## config.mk

```make
export PLATFORM = asap7
export DESIGN_NAME = load_store_unit_flat
export DESIGN_NICKNAME = d
export VERILOG_FILES = /design/src/rtl/load_store_unit_if.sv /design/src/rtl/load_store_unit.sv /design/src/flat_wrapper.sv
export SDC_FILE = /design/constraint.sdc
export NUM_CORES = 1
export LEC_CHECK = 0
export CORE_ASPECT_RATIO = 0.7
export CORE_UTILIZATION = 50
export CORNER = BC
export DETAILED_ROUTE_END_ITERATION = 7
export DONT_BUFFER_PORTS = 1
export PLACE_DENSITY_LB_ADDON = 0.3
export SLEW_MARGIN = 20
export SYNTH_ARGS = -nofsm -noshare
export SYNTH_HDL_FRONTEND = slang
export SYNTH_SLANG_ARGS = --single-unit
```

## constraint.sdc

```tcl
# times in ps, capacitances in fF
create_clock -name clk -period 350 [get_ports clk]
set_clock_uncertainty 10 [all_clocks]
set_input_delay 105 -clock clk [delete_from_list [all_inputs] [get_ports clk]]
set_output_delay 105 -clock clk [all_outputs]
set_load 1 [all_outputs]
```

## src/rtl/load_store_unit_if.sv

```systemverilog
// ---------------------------------------------------------------------------
// load_store_unit_if
// Bundles every non-clock signal of the load/store unit.
// The signals fall into three groups:
//   - Pipeline request side:
//       req_valid, req_ready, req_we, req_size, req_unsigned,
//       req_addr, req_wdata
//   - Pipeline response side:
//       resp_valid, resp_rdata, resp_err
//   - Data memory side:
//       MemRead, MemWrite, Address, write_data, Read_Data
// The unit itself connects through the slave modport. The pipeline/memory
// environment (or a testbench) connects through the master modport.
// ---------------------------------------------------------------------------
interface load_store_unit_if;
    logic        req_valid;
    logic        req_ready;
    logic        req_we;
    logic [1:0]  req_size;
    logic        req_unsigned;
    logic [31:0] req_addr;
    logic [31:0] req_wdata;
    logic        resp_valid;
    logic [31:0] resp_rdata;
    logic        resp_err;
    logic        MemRead;
    logic        MemWrite;
    logic [31:0] Address;
    logic [31:0] write_data;
    logic [31:0] Read_Data;

    modport slave (
        input  req_valid, req_we, req_size, req_unsigned, req_addr, req_wdata,
        input  Read_Data,
        output req_ready, resp_valid, resp_rdata, resp_err,
        output MemRead, MemWrite, Address, write_data
    );

    modport master (
        output req_valid, req_we, req_size, req_unsigned, req_addr, req_wdata,
        output Read_Data,
        input  req_ready, resp_valid, resp_rdata, resp_err,
        input  MemRead, MemWrite, Address, write_data
    );
endinterface

```

## src/rtl/load_store_unit.sv

```systemverilog
// ---------------------------------------------------------------------------
// load_store_unit
// Accepts one load or store at a time from the pipeline and carries it out
// against a word-addressed data memory whose read data is combinational.
// Sub-word stores are done as read-modify-write. Memory lanes are
// little-endian.
//
// Ports:
//   clk  - single clock; all state changes on the rising edge
//   rst  - asynchronous, active-high reset; aborts any access in flight
//   bus  - load_store_unit_if.slave, which carries:
//            the request handshake (req_*)
//            the one-cycle response (resp_*)
//            the memory side (MemRead/MemWrite/Address/write_data/Read_Data)
//
// Parameter:
//   WORD_IDX_W - width of the word index driven on Address
//                (default 6, i.e. a 64-word memory)
//
// Build option:
//   MISALIGN_CHECK_EN - when defined, a misaligned half or word access is
//                       rejected with resp_err and never touches memory.
//                       When undefined, resp_err is tied low and the
//                       low address bits are simply ignored.
// ---------------------------------------------------------------------------
module load_store_unit #(
    parameter int WORD_IDX_W = 6
) (
    input logic              clk,
    input logic              rst,
    load_store_unit_if.slave bus
);

    typedef enum logic [1:0] {IDLE, READ, WRITE, RESP} state_t;

    state_t                  state_q, state_d;
    logic                    we_q, we_d;
    logic [1:0]              size_q, size_d;
    logic                    zext_q, zext_d;
    logic [WORD_IDX_W+1:0]   addr_q, addr_d;
    logic [31:0]             wdata_q, wdata_d;
    logic [31:0]             oldWord_q, oldWord_d;
    logic [31:0]             respRdata_q, respRdata_d;
    logic                    accept;
    logic                    misaligned;
    logic                    unusedAddrHi;

    // Only the word-index and lane bits of the address are kept.
    // Everything above them wraps away.
    assign unusedAddrHi = ^bus.req_addr[31:WORD_IDX_W+2];

    // Pick the addressed lane out of a memory word. Then sign- or
    // zero-extend it to 32 bits. A word access returns the word untouched,
    // whatever its low address bits are.
    function automatic logic [31:0] extractLoad(input logic [31:0] word,
                                                input logic [1:0]  lane,
                                                input logic [1:0]  size,
                                                input logic        zext);
        logic [7:0]  b;
        logic [15:0] h;
        b = word[{lane, 3'b000} +: 8];
        h = lane[1] ? word[31:16] : word[15:0];
        case (size)
            2'b00:   return zext ? {24'h0, b} : {{24{b[7]}}, b};
            2'b01:   return zext ? {16'h0, h} : {{16{h[15]}}, h};
            default: return word;
        endcase
    endfunction

    // Build the word to store. A sub-word store takes the old word and
    // overwrites just its addressed lane(s). A word store replaces the
    // whole word.
    function automatic logic [31:0] mergeStore(input logic [31:0] old,
                                               input logic [31:0] wdata,
                                               input logic [1:0]  lane,
                                               input logic [1:0]  size);
        logic [31:0] merged;
        merged = old;
        case (size)
            2'b00: merged[{lane, 3'b000} +: 8] = wdata[7:0];
            2'b01: begin
                if (lane[1]) merged[31:16] = wdata[15:0];
                else         merged[15:0]  = wdata[15:0];
            end
            default: merged = wdata;
        endcase
        return merged;
    endfunction

    // A misaligned access can only be detected when the check is built in.
    // Without it, there is no misaligned path at all.
`ifdef MISALIGN_CHECK_EN
    assign misaligned = ((bus.req_size == 2'b01) && bus.req_addr[0]) ||
                        (bus.req_size[1] && (bus.req_addr[1:0] != 2'b00));
`else
    assign misaligned = 1'b0;
`endif

    // The unit is ready only when idle. It is also held not-ready for as
    // long as reset is asserted, so that nothing is accepted while reset
    // is being released.
    assign bus.req_ready = (state_q == IDLE) && !rst;
    assign accept        = bus.req_valid && bus.req_ready;

    // All memory-side and response outputs come from registered state.
    // The request inputs never reach the memory combinationally.
    assign bus.MemRead    = (state_q == READ);
    assign bus.MemWrite   = (state_q == WRITE);
    assign bus.Address    = {{(32-WORD_IDX_W){1'b0}}, addr_q[WORD_IDX_W+1:2]};
    assign bus.write_data = (state_q == WRITE)
                          ? mergeStore(oldWord_q, wdata_q, addr_q[1:0], size_q)
                          : 32'h0;
    assign bus.resp_valid = (state_q == RESP);
    assign bus.resp_rdata = respRdata_q;

    // Next-state and capture logic.
    //   Loads:            READ then RESP.
    //   Word stores:      straight to WRITE.
    //   Sub-word stores:  READ first, so the old word is available to
    //                     merge into.
    //   Misaligned (when checked): jump directly to RESP.
    // The response data is updated only on entry to RESP. This keeps it
    // stable until the next response.
    always_comb begin
        state_d     = state_q;
        we_d        = we_q;
        size_d      = size_q;
        zext_d      = zext_q;
        addr_d      = addr_q;
        wdata_d     = wdata_q;
        oldWord_d   = oldWord_q;
        respRdata_d = respRdata_q;
        case (state_q)
            IDLE: begin
                if (accept) begin
                    we_d    = bus.req_we;
                    size_d  = bus.req_size;
                    zext_d  = bus.req_unsigned;
                    addr_d  = bus.req_addr[WORD_IDX_W+1:0];
                    wdata_d = bus.req_wdata;
                    if (misaligned) begin
                        state_d     = RESP;
                        respRdata_d = 32'h0;
                    end else if (!bus.req_we) begin
                        state_d = READ;
                    end else if (bus.req_size[1]) begin
                        state_d = WRITE;
                    end else begin
                        state_d = READ;
                    end
                end
            end
            READ: begin
                oldWord_d = bus.Read_Data;
                if (we_q) begin
                    state_d = WRITE;
                end else begin
                    state_d     = RESP;
                    respRdata_d = extractLoad(bus.Read_Data, addr_q[1:0], size_q, zext_q);
                end
            end
            WRITE: begin
                state_d     = RESP;
                respRdata_d = 32'h0;
            end
            RESP: begin
                state_d = IDLE;
            end
            default: begin
                state_d = IDLE;
            end
        endcase
    end

    // State and captured-request registers. Reset drops the FSM straight
    // back to IDLE. Because MemWrite is decoded from the state, an
    // in-flight write is cut off immediately.
    always_ff @(posedge clk or posedge rst) begin
        if (rst) begin
            state_q     <= IDLE;
            we_q        <= 1'b0;
            size_q      <= 2'b00;
            zext_q      <= 1'b0;
            addr_q      <= '0;
            wdata_q     <= 32'h0;
            oldWord_q   <= 32'h0;
            respRdata_q <= 32'h0;
        end else begin
            state_q     <= state_d;
            we_q        <= we_d;
            size_q      <= size_d;
            zext_q      <= zext_d;
            addr_q      <= addr_d;
            wdata_q     <= wdata_d;
            oldWord_q   <= oldWord_d;
            respRdata_q <= respRdata_d;
        end
    end

`ifdef MISALIGN_CHECK_EN
    logic err_q, err_d;

    // The error flag is refreshed on entry to RESP. Arriving from IDLE can
    // only mean a rejected misaligned access. Arriving from READ or WRITE
    // means the access really went to memory.
    assign err_d        = (state_d == RESP) ? (state_q == IDLE) : err_q;
    assign bus.resp_err = err_q;

    // Error flag register.
    always_ff @(posedge clk or posedge rst) begin
        if (rst) begin
            err_q <= 1'b0;
        end else begin
            err_q <= err_d;
        end
    end
`else
    assign bus.resp_err = 1'b0;
`endif

endmodule
```

## src/flat_wrapper.sv

```systemverilog
// flat-port wrapper written by rule: the top's interface ports become plain ports
module load_store_unit_flat 
#(
    parameter int WORD_IDX_W = 6
)
  (clk, rst, bus_req_valid, bus_req_we, bus_req_size, bus_req_unsigned, bus_req_addr, bus_req_wdata, bus_Read_Data, bus_req_ready, bus_resp_valid, bus_resp_rdata, bus_resp_err, bus_MemRead, bus_MemWrite, bus_Address, bus_write_data);
  load_store_unit_if bus_i ();
  input logic clk;
  input logic rst;
  input wire logic [$bits(bus_i.req_valid)-1:0] bus_req_valid;
  input wire logic [$bits(bus_i.req_we)-1:0] bus_req_we;
  input wire logic [$bits(bus_i.req_size)-1:0] bus_req_size;
  input wire logic [$bits(bus_i.req_unsigned)-1:0] bus_req_unsigned;
  input wire logic [$bits(bus_i.req_addr)-1:0] bus_req_addr;
  input wire logic [$bits(bus_i.req_wdata)-1:0] bus_req_wdata;
  input wire logic [$bits(bus_i.Read_Data)-1:0] bus_Read_Data;
  output wire logic [$bits(bus_i.req_ready)-1:0] bus_req_ready;
  output wire logic [$bits(bus_i.resp_valid)-1:0] bus_resp_valid;
  output wire logic [$bits(bus_i.resp_rdata)-1:0] bus_resp_rdata;
  output wire logic [$bits(bus_i.resp_err)-1:0] bus_resp_err;
  output wire logic [$bits(bus_i.MemRead)-1:0] bus_MemRead;
  output wire logic [$bits(bus_i.MemWrite)-1:0] bus_MemWrite;
  output wire logic [$bits(bus_i.Address)-1:0] bus_Address;
  output wire logic [$bits(bus_i.write_data)-1:0] bus_write_data;
  assign bus_i.req_valid = bus_req_valid;
  assign bus_i.req_we = bus_req_we;
  assign bus_i.req_size = bus_req_size;
  assign bus_i.req_unsigned = bus_req_unsigned;
  assign bus_i.req_addr = bus_req_addr;
  assign bus_i.req_wdata = bus_req_wdata;
  assign bus_i.Read_Data = bus_Read_Data;
  assign bus_req_ready = bus_i.req_ready;
  assign bus_resp_valid = bus_i.resp_valid;
  assign bus_resp_rdata = bus_i.resp_rdata;
  assign bus_resp_err = bus_i.resp_err;
  assign bus_MemRead = bus_i.MemRead;
  assign bus_MemWrite = bus_i.MemWrite;
  assign bus_Address = bus_i.Address;
  assign bus_write_data = bus_i.write_data;
  load_store_unit #(.WORD_IDX_W(WORD_IDX_W)) u_core (.clk(clk), .rst(rst), .bus(bus_i));
endmodule
```

==> After elaboration in Yosys (flattened, before gate mapping) <==
Cells that the tools add are included.
{ "word_totals": {"out_inout_bits": 101, "register_bits": 110} }
{ "classes": {"shifts": 3, "eq_ne": 6, "n_addsub": 1, "mux": 16, "n_reduce_logical": 8} }
{ "op_table": {"columns": ["cell", "count"], "rows": [
  ["$pmux W32 S2", 3],
  ["$mux W32", 4],
  ["$mux W16", 3],
  ["$bwmux W32", 1],
  ["$shift A8 B7 Y32 const A", 1],
  ["$shiftx A32 B6 Y8", 1],
  ["$shiftx A8 B7 Y32", 1],
  ["$pmux W2 S4", 1],
  ["$neg A5 Y7", 1],
  ["$mux W2", 3],
  ["$eq A2 B1 Y1 const B", 2],
  ["$eq A2 B2 Y1 const B", 2],
  ["$logic_not A2 Y1", 2],
  ["$reduce_and A2 Y1", 2],
  ["$logic_and A1 B1 Y1", 2],
  ["$ne A2 B1 Y1 const B", 1],
  ["$ne A2 B2 Y1 const B", 1],
  ["$reduce_bool A2 Y1", 1],
  ["$logic_not A1 Y1", 1],
  ["$mux W1", 1]
]} }

==> Logic depth before layout (Yosys ltp) <==
Gate-level depths: netlist of run 1.
{ "depth": {"word_depth": 5, "ltp_mapped": 7, "depth_no_buf": 6} }

==> Least setup slack after synthesis of run 1 <==
OpenSTA, ideal clock, no wires.
{ "synth_timing": {"path_kind": "register to output", "startpoint": "register u_core.addr_q[1]", "endpoint": "output port bus_write_data[6]", "stages_incl_launch_ff": 8, "n_path_buf": 2, "t_required_ps": 235.0, "setup_slack_ps": 64.3, "arrival_ps": 170.7, "path_cell_list": "DFFASRHQNx1 > INVx2 > OA21x2 > OA21x2 > BUFx6f > BUFx6f > NAND2x1 > OA211x2"} }
{ "synth_between": {"elab_chain_cells": 5} }
{ "synth_lines": {"columns": ["element", "line", "text"], "rows": [
  ["start: declaration", "load_store_unit.sv:40", "logic [WORD_IDX_W+1:0] addr_q, addr_d;"],
  ["start signal: assignment", "load_store_unit.sv:193", "addr_q <= addr_d;"],
  ["$neg A5 Y7", "load_store_unit.sv:80", "2'b00: merged[{lane, 3'b000} +: 8] = wdata[7:0];"],
  ["$shiftx A8 B7 Y32 or $shift A8 B7 Y32 (tied branches)", "load_store_unit.sv:80", null],
  ["$bwmux W32", "load_store_unit.sv:80", null],
  ["$pmux W32 S2 *", "load_store_unit.sv:79", "case (size)"],
  ["$mux W32 *", "load_store_unit.sv:111", "? mergeStore(oldWord_q, wdata_q, addr_q[1:0], size_q)"],
  ["end: declaration", "flat_wrapper.sv:24", "output wire logic [$bits(bus_i.write_data)-1:0] bus_write_data;"]
]} }
Mark *: on every way between the ends. The rest lies on a longest branch, timed or not.

==> Final worst setup path of run 1 <==
{ "layout_timing": {"startpoint": "register u_core.addr_q[1]", "endpoint": "output port bus_write_data[3]"} }
Same word-level chain as after synthesis.

==> metrics.csv, run 1 <==
metric;value;unit
RR Endpoint;u_core.wdata_q[23]$_DFFE_PP0P_;
Worst Max-Slew Pin Slew;121;ps
Yosys reg bits;110;
worst-skew pair later-pin latency;50;ps
reg2reg setup slack;82;ps
vias in the first global route;5709;
sum of negative setup slack;0;ps
setup violators final;0;
r2r worst-path depth;6;
Clock Root Buffer;BUFx4;
fill cell count;899;
post-synthesis adder-cell area fraction;0;%
global-route wire length before repair;3.23;mm
worst setup path startpoint;u_core.addr_q[1]$_DFFE_PP0P_;
CTS H-tree lvls;3;
Max-cap violations;0;
post-synthesis compound-gate area fraction;27.2;%
outcome;finished, final reports clean;
DRT M2 WL;681;um
DIE AREA;237;um2
DP Area;92.7;um2
Hold Path Origin;u_core.wdata_q[22]$_DFFE_PP0P_;
remaining antenna violation count after routing;0;
die width;18.0;um
wire length on M4;450;um
min-delay worst type;reg2reg;
routed vias/inst;8.15;
final instance area;95.4;um2
Die Ht;13.2;um
share of cells above drive strength 1;31.2;%
Top Ports;204;
Seq/Total Area, Yosys;46.7;%
Total Routing Usage GR;11.0;%
FF/Latch Area;41.7;um2
Final Hold Viols;0;
RR Startpoint;u_core.state_q[0]$_DFFE_PP0P_;
fraction of the mapped netlist area in simple logic gates;15.7;%
area of the multi-input gates;38.3;um2
DR vias;6474;
initial core utilization;50.7;%
xor/xnor cell area share of the yosys netlist;0;%
maximum buffer depth of the clock tree;2;
Placer Congestion;0.602;
initial detailed-routing violation count;233;
pin count of the biggest net entering global routing;49;
minimum clock period;342;ps
Hold Crit Endpoint;u_core.wdata_q[22]$_DFFE_PP0P_;
TritonCTS buffer count;9;
Peak supply drop;9690;uV
Critical Path AT;227;ps
clock sink count;110;
Mapped Cells;616;
Cell Area, Synth;89.4;um2
ant diodes;0;
nets@finish;810;
crit end category;primary output;
Crit Path Class;reg2out;
Final Max Tran Viols;0;
Row Count;41;
final worst path period share;97.8;%
leakage power;0.0443;uW
Post-CTS Resized;0;
CTS Hold Bufs;0;
RSZ-0062 raised after global routing;no;
PD cells;27100;mW/mm2
Post-Route WL;2.21;mm
CTS tree;built;
Post-route DRC;0;
DPL Wire Length;1.71;mm
Max-slew headroom;62.1;%
M3 routed WL;926;um
PortBufs;0;
Worst setup SP type;flop;
Syn Area/Cell;0.145;um2
WL/cell;2.78;um
Layout area overhead;6.75;%
Hold Path Cell Cnt;2;
Peak Freq;2920;MHz
clk slew on worst S/H paths;23;ps
Crit path required time;235;ps
Synth cell types;34;
Initial DRT Pass Iterations;4;
core area;176;um2
GRT overflow;0;
worst-path maximum fanout;16;
largest family of logic cells by synthesized area;compound AO/OA/AOI/OAI gates;
synth warn;1;
-- worst max path at each step --
stage / endpoint / slack, ps / cells past startpoint
floorplan: u_core.addr_q[0]$_DFFE_PP0P_ / 32 / 1
global placement: bus_write_data[0] / 39 / 4
detailed placement: bus_write_data[0] / 35 / 4
CTS: bus_write_data[8] / 0.02 / 5
global route: bus_write_data[19] / 1 / 5
finish: bus_write_data[3] / 8 / 6
-- state kept, by name (all words and copies together) (netlist names) --
signal / flops
u_core.bus.resp_rdata: 32
u_core.oldWord_q: 32
u_core.wdata_q: 32
u_core.addr_q: 8
u_core.size_q: 2
u_core.state_q: 2
u_core.we_q: 1
u_core.zext_q: 1
-- repair_timing --
item                       4_1_cts  5_1_grt
cloned                           0        0
setup buffers                    6        2
pin swaps                        0        1
setup endpoints to repair       32       24
-- critical path: stages (launching register included) --
cell	delay [ps]
DFFASRHQNx1	46
BUFx6f	19
INVx2	6
OA21x2	24
OA21x2	37
NAND2x1	10
OA211x2	29
-- through the flow --
step	std cells	power [uW]	utilization, %	hold slack (ps)	setup slack [ps]
6_report	794	2590	54.1	38.6	7.69
2_1_floorplan	751	2210	-	35.8	32.0
5_1_grt	794	2670	54.1	38.9	0.987
4_1_cts	792	2570	54.0	38.2	0.0213
3_5_place_dp	770	2280	52.6	37.7	34.8
3_3_place_gp	770	2260	52.6	37.5	38.7
-- power breakdown --
| group | internal [uW] | switching, uW | leakage (uW) |
|---|---|---|---|
| sequential | 778 | 183 | 0.0128 |
| clock | 130 | 157 | 0.00163 |
| combinational | 649 | 692 | 0.0298 |
-- synth_stat cells (all sizes together) --
master	number	area, um2
AO221	31	4.64
DFFASRHQN	110	41.7
AO21	15	1.33
AOI21	2	0.233
TIEHI	1	0.0437
OA21	90	9.19
OAI22	8	1.17
AOI22	1	0.146
AND4	1	0.117
OA211	25	2.92
NAND2	73	6.50
INV	68	3.15
BUF	74	6.15
AND2	12	1.11
NOR2	22	2.04
OR2	27	2.36
AND3	3	0.262
TIELO	1	0.0437
OA222	10	1.75
AO32	15	1.75
OAI21	1	0.117
AND5	1	0.117
OR3	17	1.49
AO22	8	1.05
-- cells by family (layout without fill, tap and decap cells) --
family / Yosys count / after routing
AO/OA/AOI/OAI: 206 / 206
buffers and inverters: 142 / 103
other: 2 / 137
flip-flops: 110 / 110
AND/OR/NAND/NOR: 156 / 156
-- cell type report --
cell class | instances | area share, %
clock buffer | 13 | 1.77
inverter | 68 | 3.32
tap | 82 | 2.51
multi-input combinational | 362 | 40.1
timing repair buffer | 19 | 1.99
sequential | 110 | 43.7
clock inverter | 3 | 0.290
tie | 137 | 6.28
-- cell usage in the layout, fill, tap and decap left out, drive strengths merged --
cell and count:
OA21 90, INV 71, AOI21 2, OAI22 8
OA222 10, OR3 17, OAI21 1, AOI22 1
NOR2 22, AO221 31, BUF 32, AO32 15
DFFASRHQN 110, TIELO 27, TIEHI 110, AND2 12
AND5 1, AND4 1, OR2 27, NAND2 73
AND3 3, AO22 8, AO21 15, OA211 25
-- layer usage --
layer / GRT usage [%] / vias up / part of all wire [%]
M1: - / 2147 / -
M2: 24.4 / 3452 / 31
M3: 19.1 / 712 / 42
M4: 7.38 / 155 / 20
M5: 4.34 / 6 / 6.5
M6: 0 / 2 / 0
M7: 0 / - / 0.045
Note: power is estimated with default switching activity, not from simulation.
==> inputs of run 2 (changes only) <==
--- a/config.mk
+++ b/config.mk
@@ -6,7 +6,7 @@
 export NUM_CORES = 1
 export LEC_CHECK = 0
 export CORE_ASPECT_RATIO = 0.7
-export CORE_UTILIZATION = 50
+export CORE_UTILIZATION = 30
 export CORNER = BC
 export DETAILED_ROUTE_END_ITERATION = 7
 export DONT_BUFFER_PORTS = 1
==> metrics.csv, run 2 (synthesis gave the netlist of run 1 again) <==
metric;value;unit;change
TritonCTS buffer count;9;;unchanged
WL/cell;3.16;um;was 2.78 um
Hold Path Origin;u_core.wdata_q[22]$_DFFE_PP0P_;;unchanged
Seq pwr share;36.6;%;was 37.1%
PD cells;27200;mW/mm2;was 27100 mW/mm2
setup violators final;0;;unchanged
Top Ports;204;;unchanged
clk slew on worst S/H paths;25;ps;was 23 ps
nets@finish;815;;was 810
Comb pwr share;52.0;%;was 51.8%
clock sink count;110;;unchanged
routed vias/inst;7.90;;was 8.15
pin count of the biggest net entering global routing;51;;was 49
Final Hold Viols;0;;unchanged
Layout area overhead;8.37;%;was 6.75%
final worst path period share;97.4;%;was 97.8%
Die Ht;16.4;um;was 13.2 um
CTS H-tree lvls;3;;unchanged
die width;22.6;um;was 18.0 um
share of cells above drive strength 1;32.1;%;was 31.2%
critical path's largest stage delay;59;ps;was 46 ps
CTS tree;built;;unchanged
Sw Ratio;40.5;%;was 39.9%
Post-route DRC;0;;unchanged
Critical Path AT;226;ps;was 227 ps
most used cell, CP;AO21x2;;was OA21x2
DR vias;6498;;was 6474
Worst Max-Slew Pin Slew;125;ps;was 121 ps
DIE AREA;372;um2;was 237 um2
Post-Place Cells;796;;was 770
Hold Crit Endpoint;u_core.wdata_q[22]$_DFFE_PP0P_;;unchanged
Post-Route WL;2.60;mm;was 2.21 mm
Max-cap violations;0;;unchanged
minimum clock period;341;ps;was 342 ps
worst path cell trace;INVx2 > AO21x2 > AO21x2 > OA222x2 > NOR2x1;;was BUFx6f > INVx2 > OA21x2 > OA21x2 > NAND2x1 > OA211x2
clock power share;11.4;%;was 11.1%
Crit path required time;235;ps;about the same
Placer Congestion;0.583;;was 0.602
worst-path maximum fanout;10;;was 16
Final Max Tran Viols;0;;unchanged
Slowest-stage cell, CP;DFFASRHQNx1;;unchanged
Int Pwr;1570;uW;was 1560 uW
Worst setup SP type;flop;;unchanged
global-route wire length before repair;3.54;mm;was 3.23 mm
GRT overflow;0;;unchanged
Crit Path Class;reg2out;;unchanged
min-delay worst type;reg2reg;;unchanged
Hold WS;37.9;ps;was 38.6 ps
outcome;finished, final reports clean;;unchanged
fill cell count;1419;;was 899
reg2reg setup slack;100;ps;was 82 ps
DP Area;93.6;um2;was 92.7 um2
DPL Wire Length;1.97;mm;was 1.71 mm
r2r worst-path depth;7;;was 6
ant diodes;0;;unchanged
PortBufs;0;;unchanged
sum of negative setup slack;0;ps;unchanged
commonest cells after routing, fill and taps aside;DFFASRHQNx1 (110), TIEHIx1 (110), OA21x2 (91);;was DFFASRHQNx1 (110), TIEHIx1 (110), OA21x2 (90)
initial detailed-routing violation count;215;;was 233
final core utilization;32.9;%;was 54.1%
worst-skew pair later-pin latency;53;ps;was 50 ps
Peak Freq;2930;MHz;was 2920 MHz
RSZ-0062 raised after global routing;no;;unchanged
initial core utilization;30.4;%;was 50.7%
Peak supply drop;6470;uV;was 9690 uV
RR Startpoint;u_core.state_q[0]$_DFFE_PP0P_;;unchanged
leakage power;0.0450;uW;was 0.0443 uW
Max-slew headroom;61.1;%;was 62.1%
vias in the first global route;5396;;was 5709
Row Count;53;;was 41
Hold Path Cell Cnt;2;;unchanged
final instance area;96.8;um2;was 95.4 um2
Clock Root Buffer;BUFx4;;unchanged
RR Endpoint;u_core.state_q[0]$_DFFE_PP0P_;;was u_core.wdata_q[23]$_DFFE_PP0P_
remaining antenna violation count after routing;0;;unchanged
Initial DRT Pass Iterations;4;;unchanged
P_sw;1070;uW;was 1030 uW
Total Routing Usage GR;8.19;%;was 11.0%
Layout Cells excl Fill;823;;was 794
core area;294;um2;was 176 um2
crit end category;primary output;;unchanged
maximum buffer depth of the clock tree;2;;unchanged
-- run 2: worst max path at each step --
stage	slack, ps	from	to
2_1_floorplan	32	rst	u_core.addr_q[0]$_DFFE_PP0P_
5_1_grt	0.7	u_core.size_q[0]$_DFFE_PP0P_	bus_write_data[13]
3_5_place_dp	56	u_core.addr_q[1]$_DFFE_PP0P_	bus_write_data[28]
4_1_cts	0.4	u_core.size_q[0]$_DFFE_PP0P_	bus_write_data[9]
3_3_place_gp	56	u_core.size_q[0]$_DFFE_PP0P_	bus_write_data[8]
6_report	9	u_core.size_q[0]$_DFFE_PP0P_	bus_write_data[13]
-- run 2: power by group through the flow --
stage,logic [uW],registers (uW),clock network [uW]
finish,1370,964,300
global route,1440,976,319
CTS,1320,979,305
detailed placement,1310,995,0
global placement,1300,995,0
floorplan,1270,935,0
-- run 2: timing repair --
action                                 4_1_cts  5_1_grt
endpoints found under the hold margin        0        0
hold buffers                                 0        0
resized for setup                            0        6
setup buffers                                1        7
pin swaps                                    1        0
gates cloned                                 1        2
setup endpoints to repair                   18       32
-- run 2: through the flow --
stage / total power [uW] / setup WS, ps
after floorplan: 2210 / 32.0
after global placement: 2300 / 56.0
after detailed placement: 2300 / 55.6
after CTS: 2600 / 0.350
after global routing: 2730 / 0.681
final: 2640 / 8.99
-- run 2: layer usage --
| metal | vias to the layer above | routed length, um | GRT usage (%) | part of all wire (%) |
|---|---|---|---|---|
| M7 | - | 0 | 0 | 0 |
| M6 | 0 | 0 | 0 | 0 |
| M5 | 0 | 186 | 3.64 | 7.2 |
| M4 | 132 | 410 | 4.86 | 16 |
| M3 | 530 | 997 | 12.6 | 38 |
| M2 | 3675 | 1010 | 20.0 | 39 |
| M1 | 2161 | - | - | - |
-- run 2: critical path, delay by kind of cell (launching register included) --
| family | cells | cell delay [ps] |
|---|---|---|
| AO/OA/AOI/OAI | 3 | 84 |
| flip-flops | 1 | 59 |
| buffers and inverters | 1 | 16 |
| AND/OR/NAND/NOR | 1 | 12 |
-- run 2: cell type report --
| type | count | area [um2] | share of cell area (%) |
|---|---|---|---|
| Timing Repair Buffer | 21 | 2.16 | 2.23 |
| Clock inverter | 4 | 0.394 | 0.407 |
| Clock buffer | 12 | 1.62 | 1.67 |
| Sequential cell | 110 | 41.7 | 43.1 |
| Tap cell | 106 | 3.09 | 3.19 |
| Inverter | 68 | 3.16 | 3.27 |
| Multi-Input combinational cell | 365 | 38.7 | 40.0 |
| Tie cell | 137 | 5.99 | 6.19 |
==> inputs of run 3 (changes only) <==
--- a/config.mk
+++ b/config.mk
@@ -5,6 +5,7 @@
 export SDC_FILE = /design/constraint.sdc
 export NUM_CORES = 1
 export LEC_CHECK = 0
+export ABC_AREA = 1
 export CORE_ASPECT_RATIO = 0.7
 export CORE_UTILIZATION = 30
 export CORNER = BC
==> metrics.csv, run 3 <==
metric;value;unit;change
initial core utilization;30.3;%;was 30.4%
Die Ht;17.5;um;was 16.4 um
reg2reg setup slack;40;ps;was 100 ps
routed vias/inst;7.31;;was 7.90
Total Routing Usage GR;8.27;%;was 8.19%
die width;24.1;um;was 22.6 um
worst setup path startpoint;u_core.addr_q[0]$_DFFE_PP0P_;;was u_core.size_q[0]$_DFFE_PP0P_
most common cell after layout, fill and taps aside;NAND2x1;;
Seq/Total Area, Yosys;40.5;%;was 46.7%
worst-skew pair later-pin latency;45;ps;was 53 ps
leakage power;0.0514;uW;was 0.0450 uW
RR Endpoint;u_core.bus.resp_rdata[19]$_DFFE_PP0P_;;was u_core.state_q[0]$_DFFE_PP0P_
Final Max Tran Viols;0;;unchanged
top cells by area, synth;DFFASRHQNx1 (40%), NAND2x1 (10%), AO21x1 (9.1%);;was DFFASRHQNx1 (47%), OA21x2 (10%), NAND2x1 (7.0%)
RR Startpoint;u_core.addr_q[0]$_DFFE_PP0P_;;was u_core.state_q[0]$_DFFE_PP0P_
initial detailed-routing violation count;223;;was 215
nets@finish;1004;;was 815
GRT overflow;0;;unchanged
Syn Area/Cell;0.127;um2;was 0.145 um2
DIE AREA;423;um2;was 372 um2
CTS Hold Bufs;0;;unchanged
Initial DRT Pass Iterations;4;;unchanged
DRT M2 WL;1.21;mm;was 1.01 mm
DR vias;7445;;was 6498
Worst Max-Slew Pin Slew;135;ps;was 125 ps
WL/cell;2.87;um;was 3.16 um
Placer Congestion;0.577;;was 0.583
dominant cell type by area after synthesis;DFFASRHQNx1;;unchanged
Hold Path Origin;u_core.bus.resp_rdata[7]$_DFFE_PP0P_;;was u_core.wdata_q[22]$_DFFE_PP0P_
Max-cap violations;0;;unchanged
Async S/R FF share, synth;100;%;unchanged
Synth top area share;40.5;%;was 46.7%
M3 routed WL;1.19;mm;was 997 um
Row Count;57;;was 53
Hold Crit Endpoint;u_core.bus.resp_rdata[7]$_DFFE_PP0P_;;was u_core.wdata_q[22]$_DFFE_PP0P_
Post-Route WL;2.92;mm;was 2.60 mm
highest metal used;M5;;unchanged
clk slew on worst S/H paths;16;ps;was 25 ps
Layout Cells excl Fill;1019;;was 823
wire length on M4;328;um;was 410 um
Place WS;38.2;ps;was 55.6 ps
min-delay worst type;reg2reg;;unchanged
Clock Root Buffer;BUFx8;;was BUFx4
CTS tree;built;;unchanged
PortBufs;0;;unchanged
DPL Wire Length;2.25;mm;was 1.97 mm
Max-slew headroom;57.8;%;was 61.1%
Post-Place Cells;998;;was 796
Crit Path Class;reg2out;;unchanged
ys flop type;DFFASRHQNx1;;unchanged
PD cells;26300;mW/mm2;was 27200 mW/mm2
setup violators final;0;;unchanged
pin count of the biggest net entering global routing;72;;was 51
crit end category;primary output;;unchanged
final worst path period share;98.4;%;was 97.4%
Final Hold Viols;0;;unchanged
TritonCTS buffer count;9;;unchanged
Crit path required time;235;ps;about the same
ant diodes;0;;unchanged
worst setup margin;5.49;ps;was 8.99 ps
Yosys reg bits;110;;unchanged
Pwr Total;2930;uW;was 2640 uW
global-route wire length before repair;4.12;mm;was 3.54 mm
maximum buffer depth of the clock tree;2;;unchanged
area of the multi-input gates;50.7;um2;was 38.7 um2
remaining antenna violation count after routing;0;;unchanged
core area;340;um2;was 294 um2
share of cells above drive strength 1;14.3;%;was 32.1%
Hold WS;28.7;ps;was 37.9 ps
Critical Path AT;230;ps;was 226 ps
outcome;finished, final reports clean;;unchanged
Peak Freq;2900;MHz;was 2930 MHz
synth warn;1;;unchanged
Peak supply drop;7140;uV;was 6470 uV
Layout area overhead;8.12;%;was 8.37%
fill cell count;1708;;was 1419
Top Ports;204;;unchanged
FF/Latch Area;41.7;um2;unchanged
CTS H-tree lvls;3;;unchanged
commonest cells after routing, fill and taps aside;NAND2x1 (117), DFFASRHQNx1 (110), TIEHIx1 (110);;was DFFASRHQNx1 (110), TIEHIx1 (110), OA21x2 (91)
worst-path maximum fanout;25;;was 10
Synth cell types;28;;was 34
Mapped Cells;809;;was 616
Hold Path Cell Cnt;1;;was 2
top post-synthesis cells by count;NAND2x1 (118), DFFASRHQNx1 (110), AO21x1 (107);;was DFFASRHQNx1 (110), OA21x2 (90), NAND2x1 (71)
minimum clock period;345;ps;was 341 ps
Worst setup SP type;flop;;unchanged
Post-route DRC;0;;unchanged
r2r worst-path depth;8;;was 7
clock sink count;110;;unchanged
count leader, synth;NAND2x1;;was DFFASRHQNx1
Cell Area, Synth;103;um2;was 89.4 um2
vias in the first global route;6345;;was 5396
## run 3: worst max path at each step
stage | slack (ps) | end
2_1_floorplan | 54 | u_core.state_q[1]$_DFFE_PP0P_
3_3_place_gp | 39 | bus_write_data[17]
3_5_place_dp | 38 | bus_write_data[18]
4_1_cts | 0.3 | bus_write_data[4]
5_1_grt | -0.03 | bus_write_data[4]
6_report | 5 | bus_write_data[29]
## run 3: area by class of cell
type | count | share of cell area [%]
multi-input combinational | 511 | 45.5
sequential | 110 | 37.4
tie | 137 | 5.38
inverter | 104 | 4.18
tap | 114 | 2.98
timing repair buffer | 28 | 2.46
clock buffer | 11 | 1.73
clock inverter | 4 | 0.327
## run 3: cell families (layout without fill, tap and decap cells)
kind of cell           after synthesis  after routing  synth area share [%]
AOI/OAI and AO/OA                  255            255                  27.0
buffers and inverters              186            147                  10.5
DFF                                110            110                  40.5
other                                2            137                0.0849
and+or+nand+nor                    256            256                  21.9
## run 3: worst max-delay path: stages, from the launching register on
cell and delay [ps]:
DFFASRHQNx1 67, INVx3 13, BUFx3 31, AO21x1 27
AO21x1 18, AOI21x1 12
## run 3: metrics by stage
step / utilization (%) / cell area [um2] / TNS, ps
3_5_place_dp: 31.8 / 108 / 0
4_1_cts: 32.6 / 111 / 0
2_1_floorplan: - / 109 / 0
3_3_place_gp: 31.8 / 108 / 0
6_report: 32.8 / 111 / 0
5_1_grt: 32.8 / 111 / -0.0339
## run 3: routing by layer
| metal | up-vias | GRT usage [%] |
|---|---|---|
| M2 | 4196 | 19.8 |
| M1 | 2650 | - |
| M6 | 0 | 0 |
| M7 | - | 0 |
| M4 | 142 | 4.50 |
| M5 | 0 | 3.21 |
| M3 | 457 | 13.7 |
## run 3: repair_timing
item | 4_1_cts | 5_1_grt
endpoints found under the setup margin | 8 | 14
pin swaps | 1 | 1
resized for setup | 4 | 3
setup buffers | 0 | 6
## run 3: where the power goes
group | total [uW] | leakage [uW] | internal, uW | switching (uW)
Sequential | 909 | 0.0123 | 772 | 136
Clock | 327 | 0.00195 | 150 | 177
Combinational | 1690 | 0.0372 | 644 | 1050
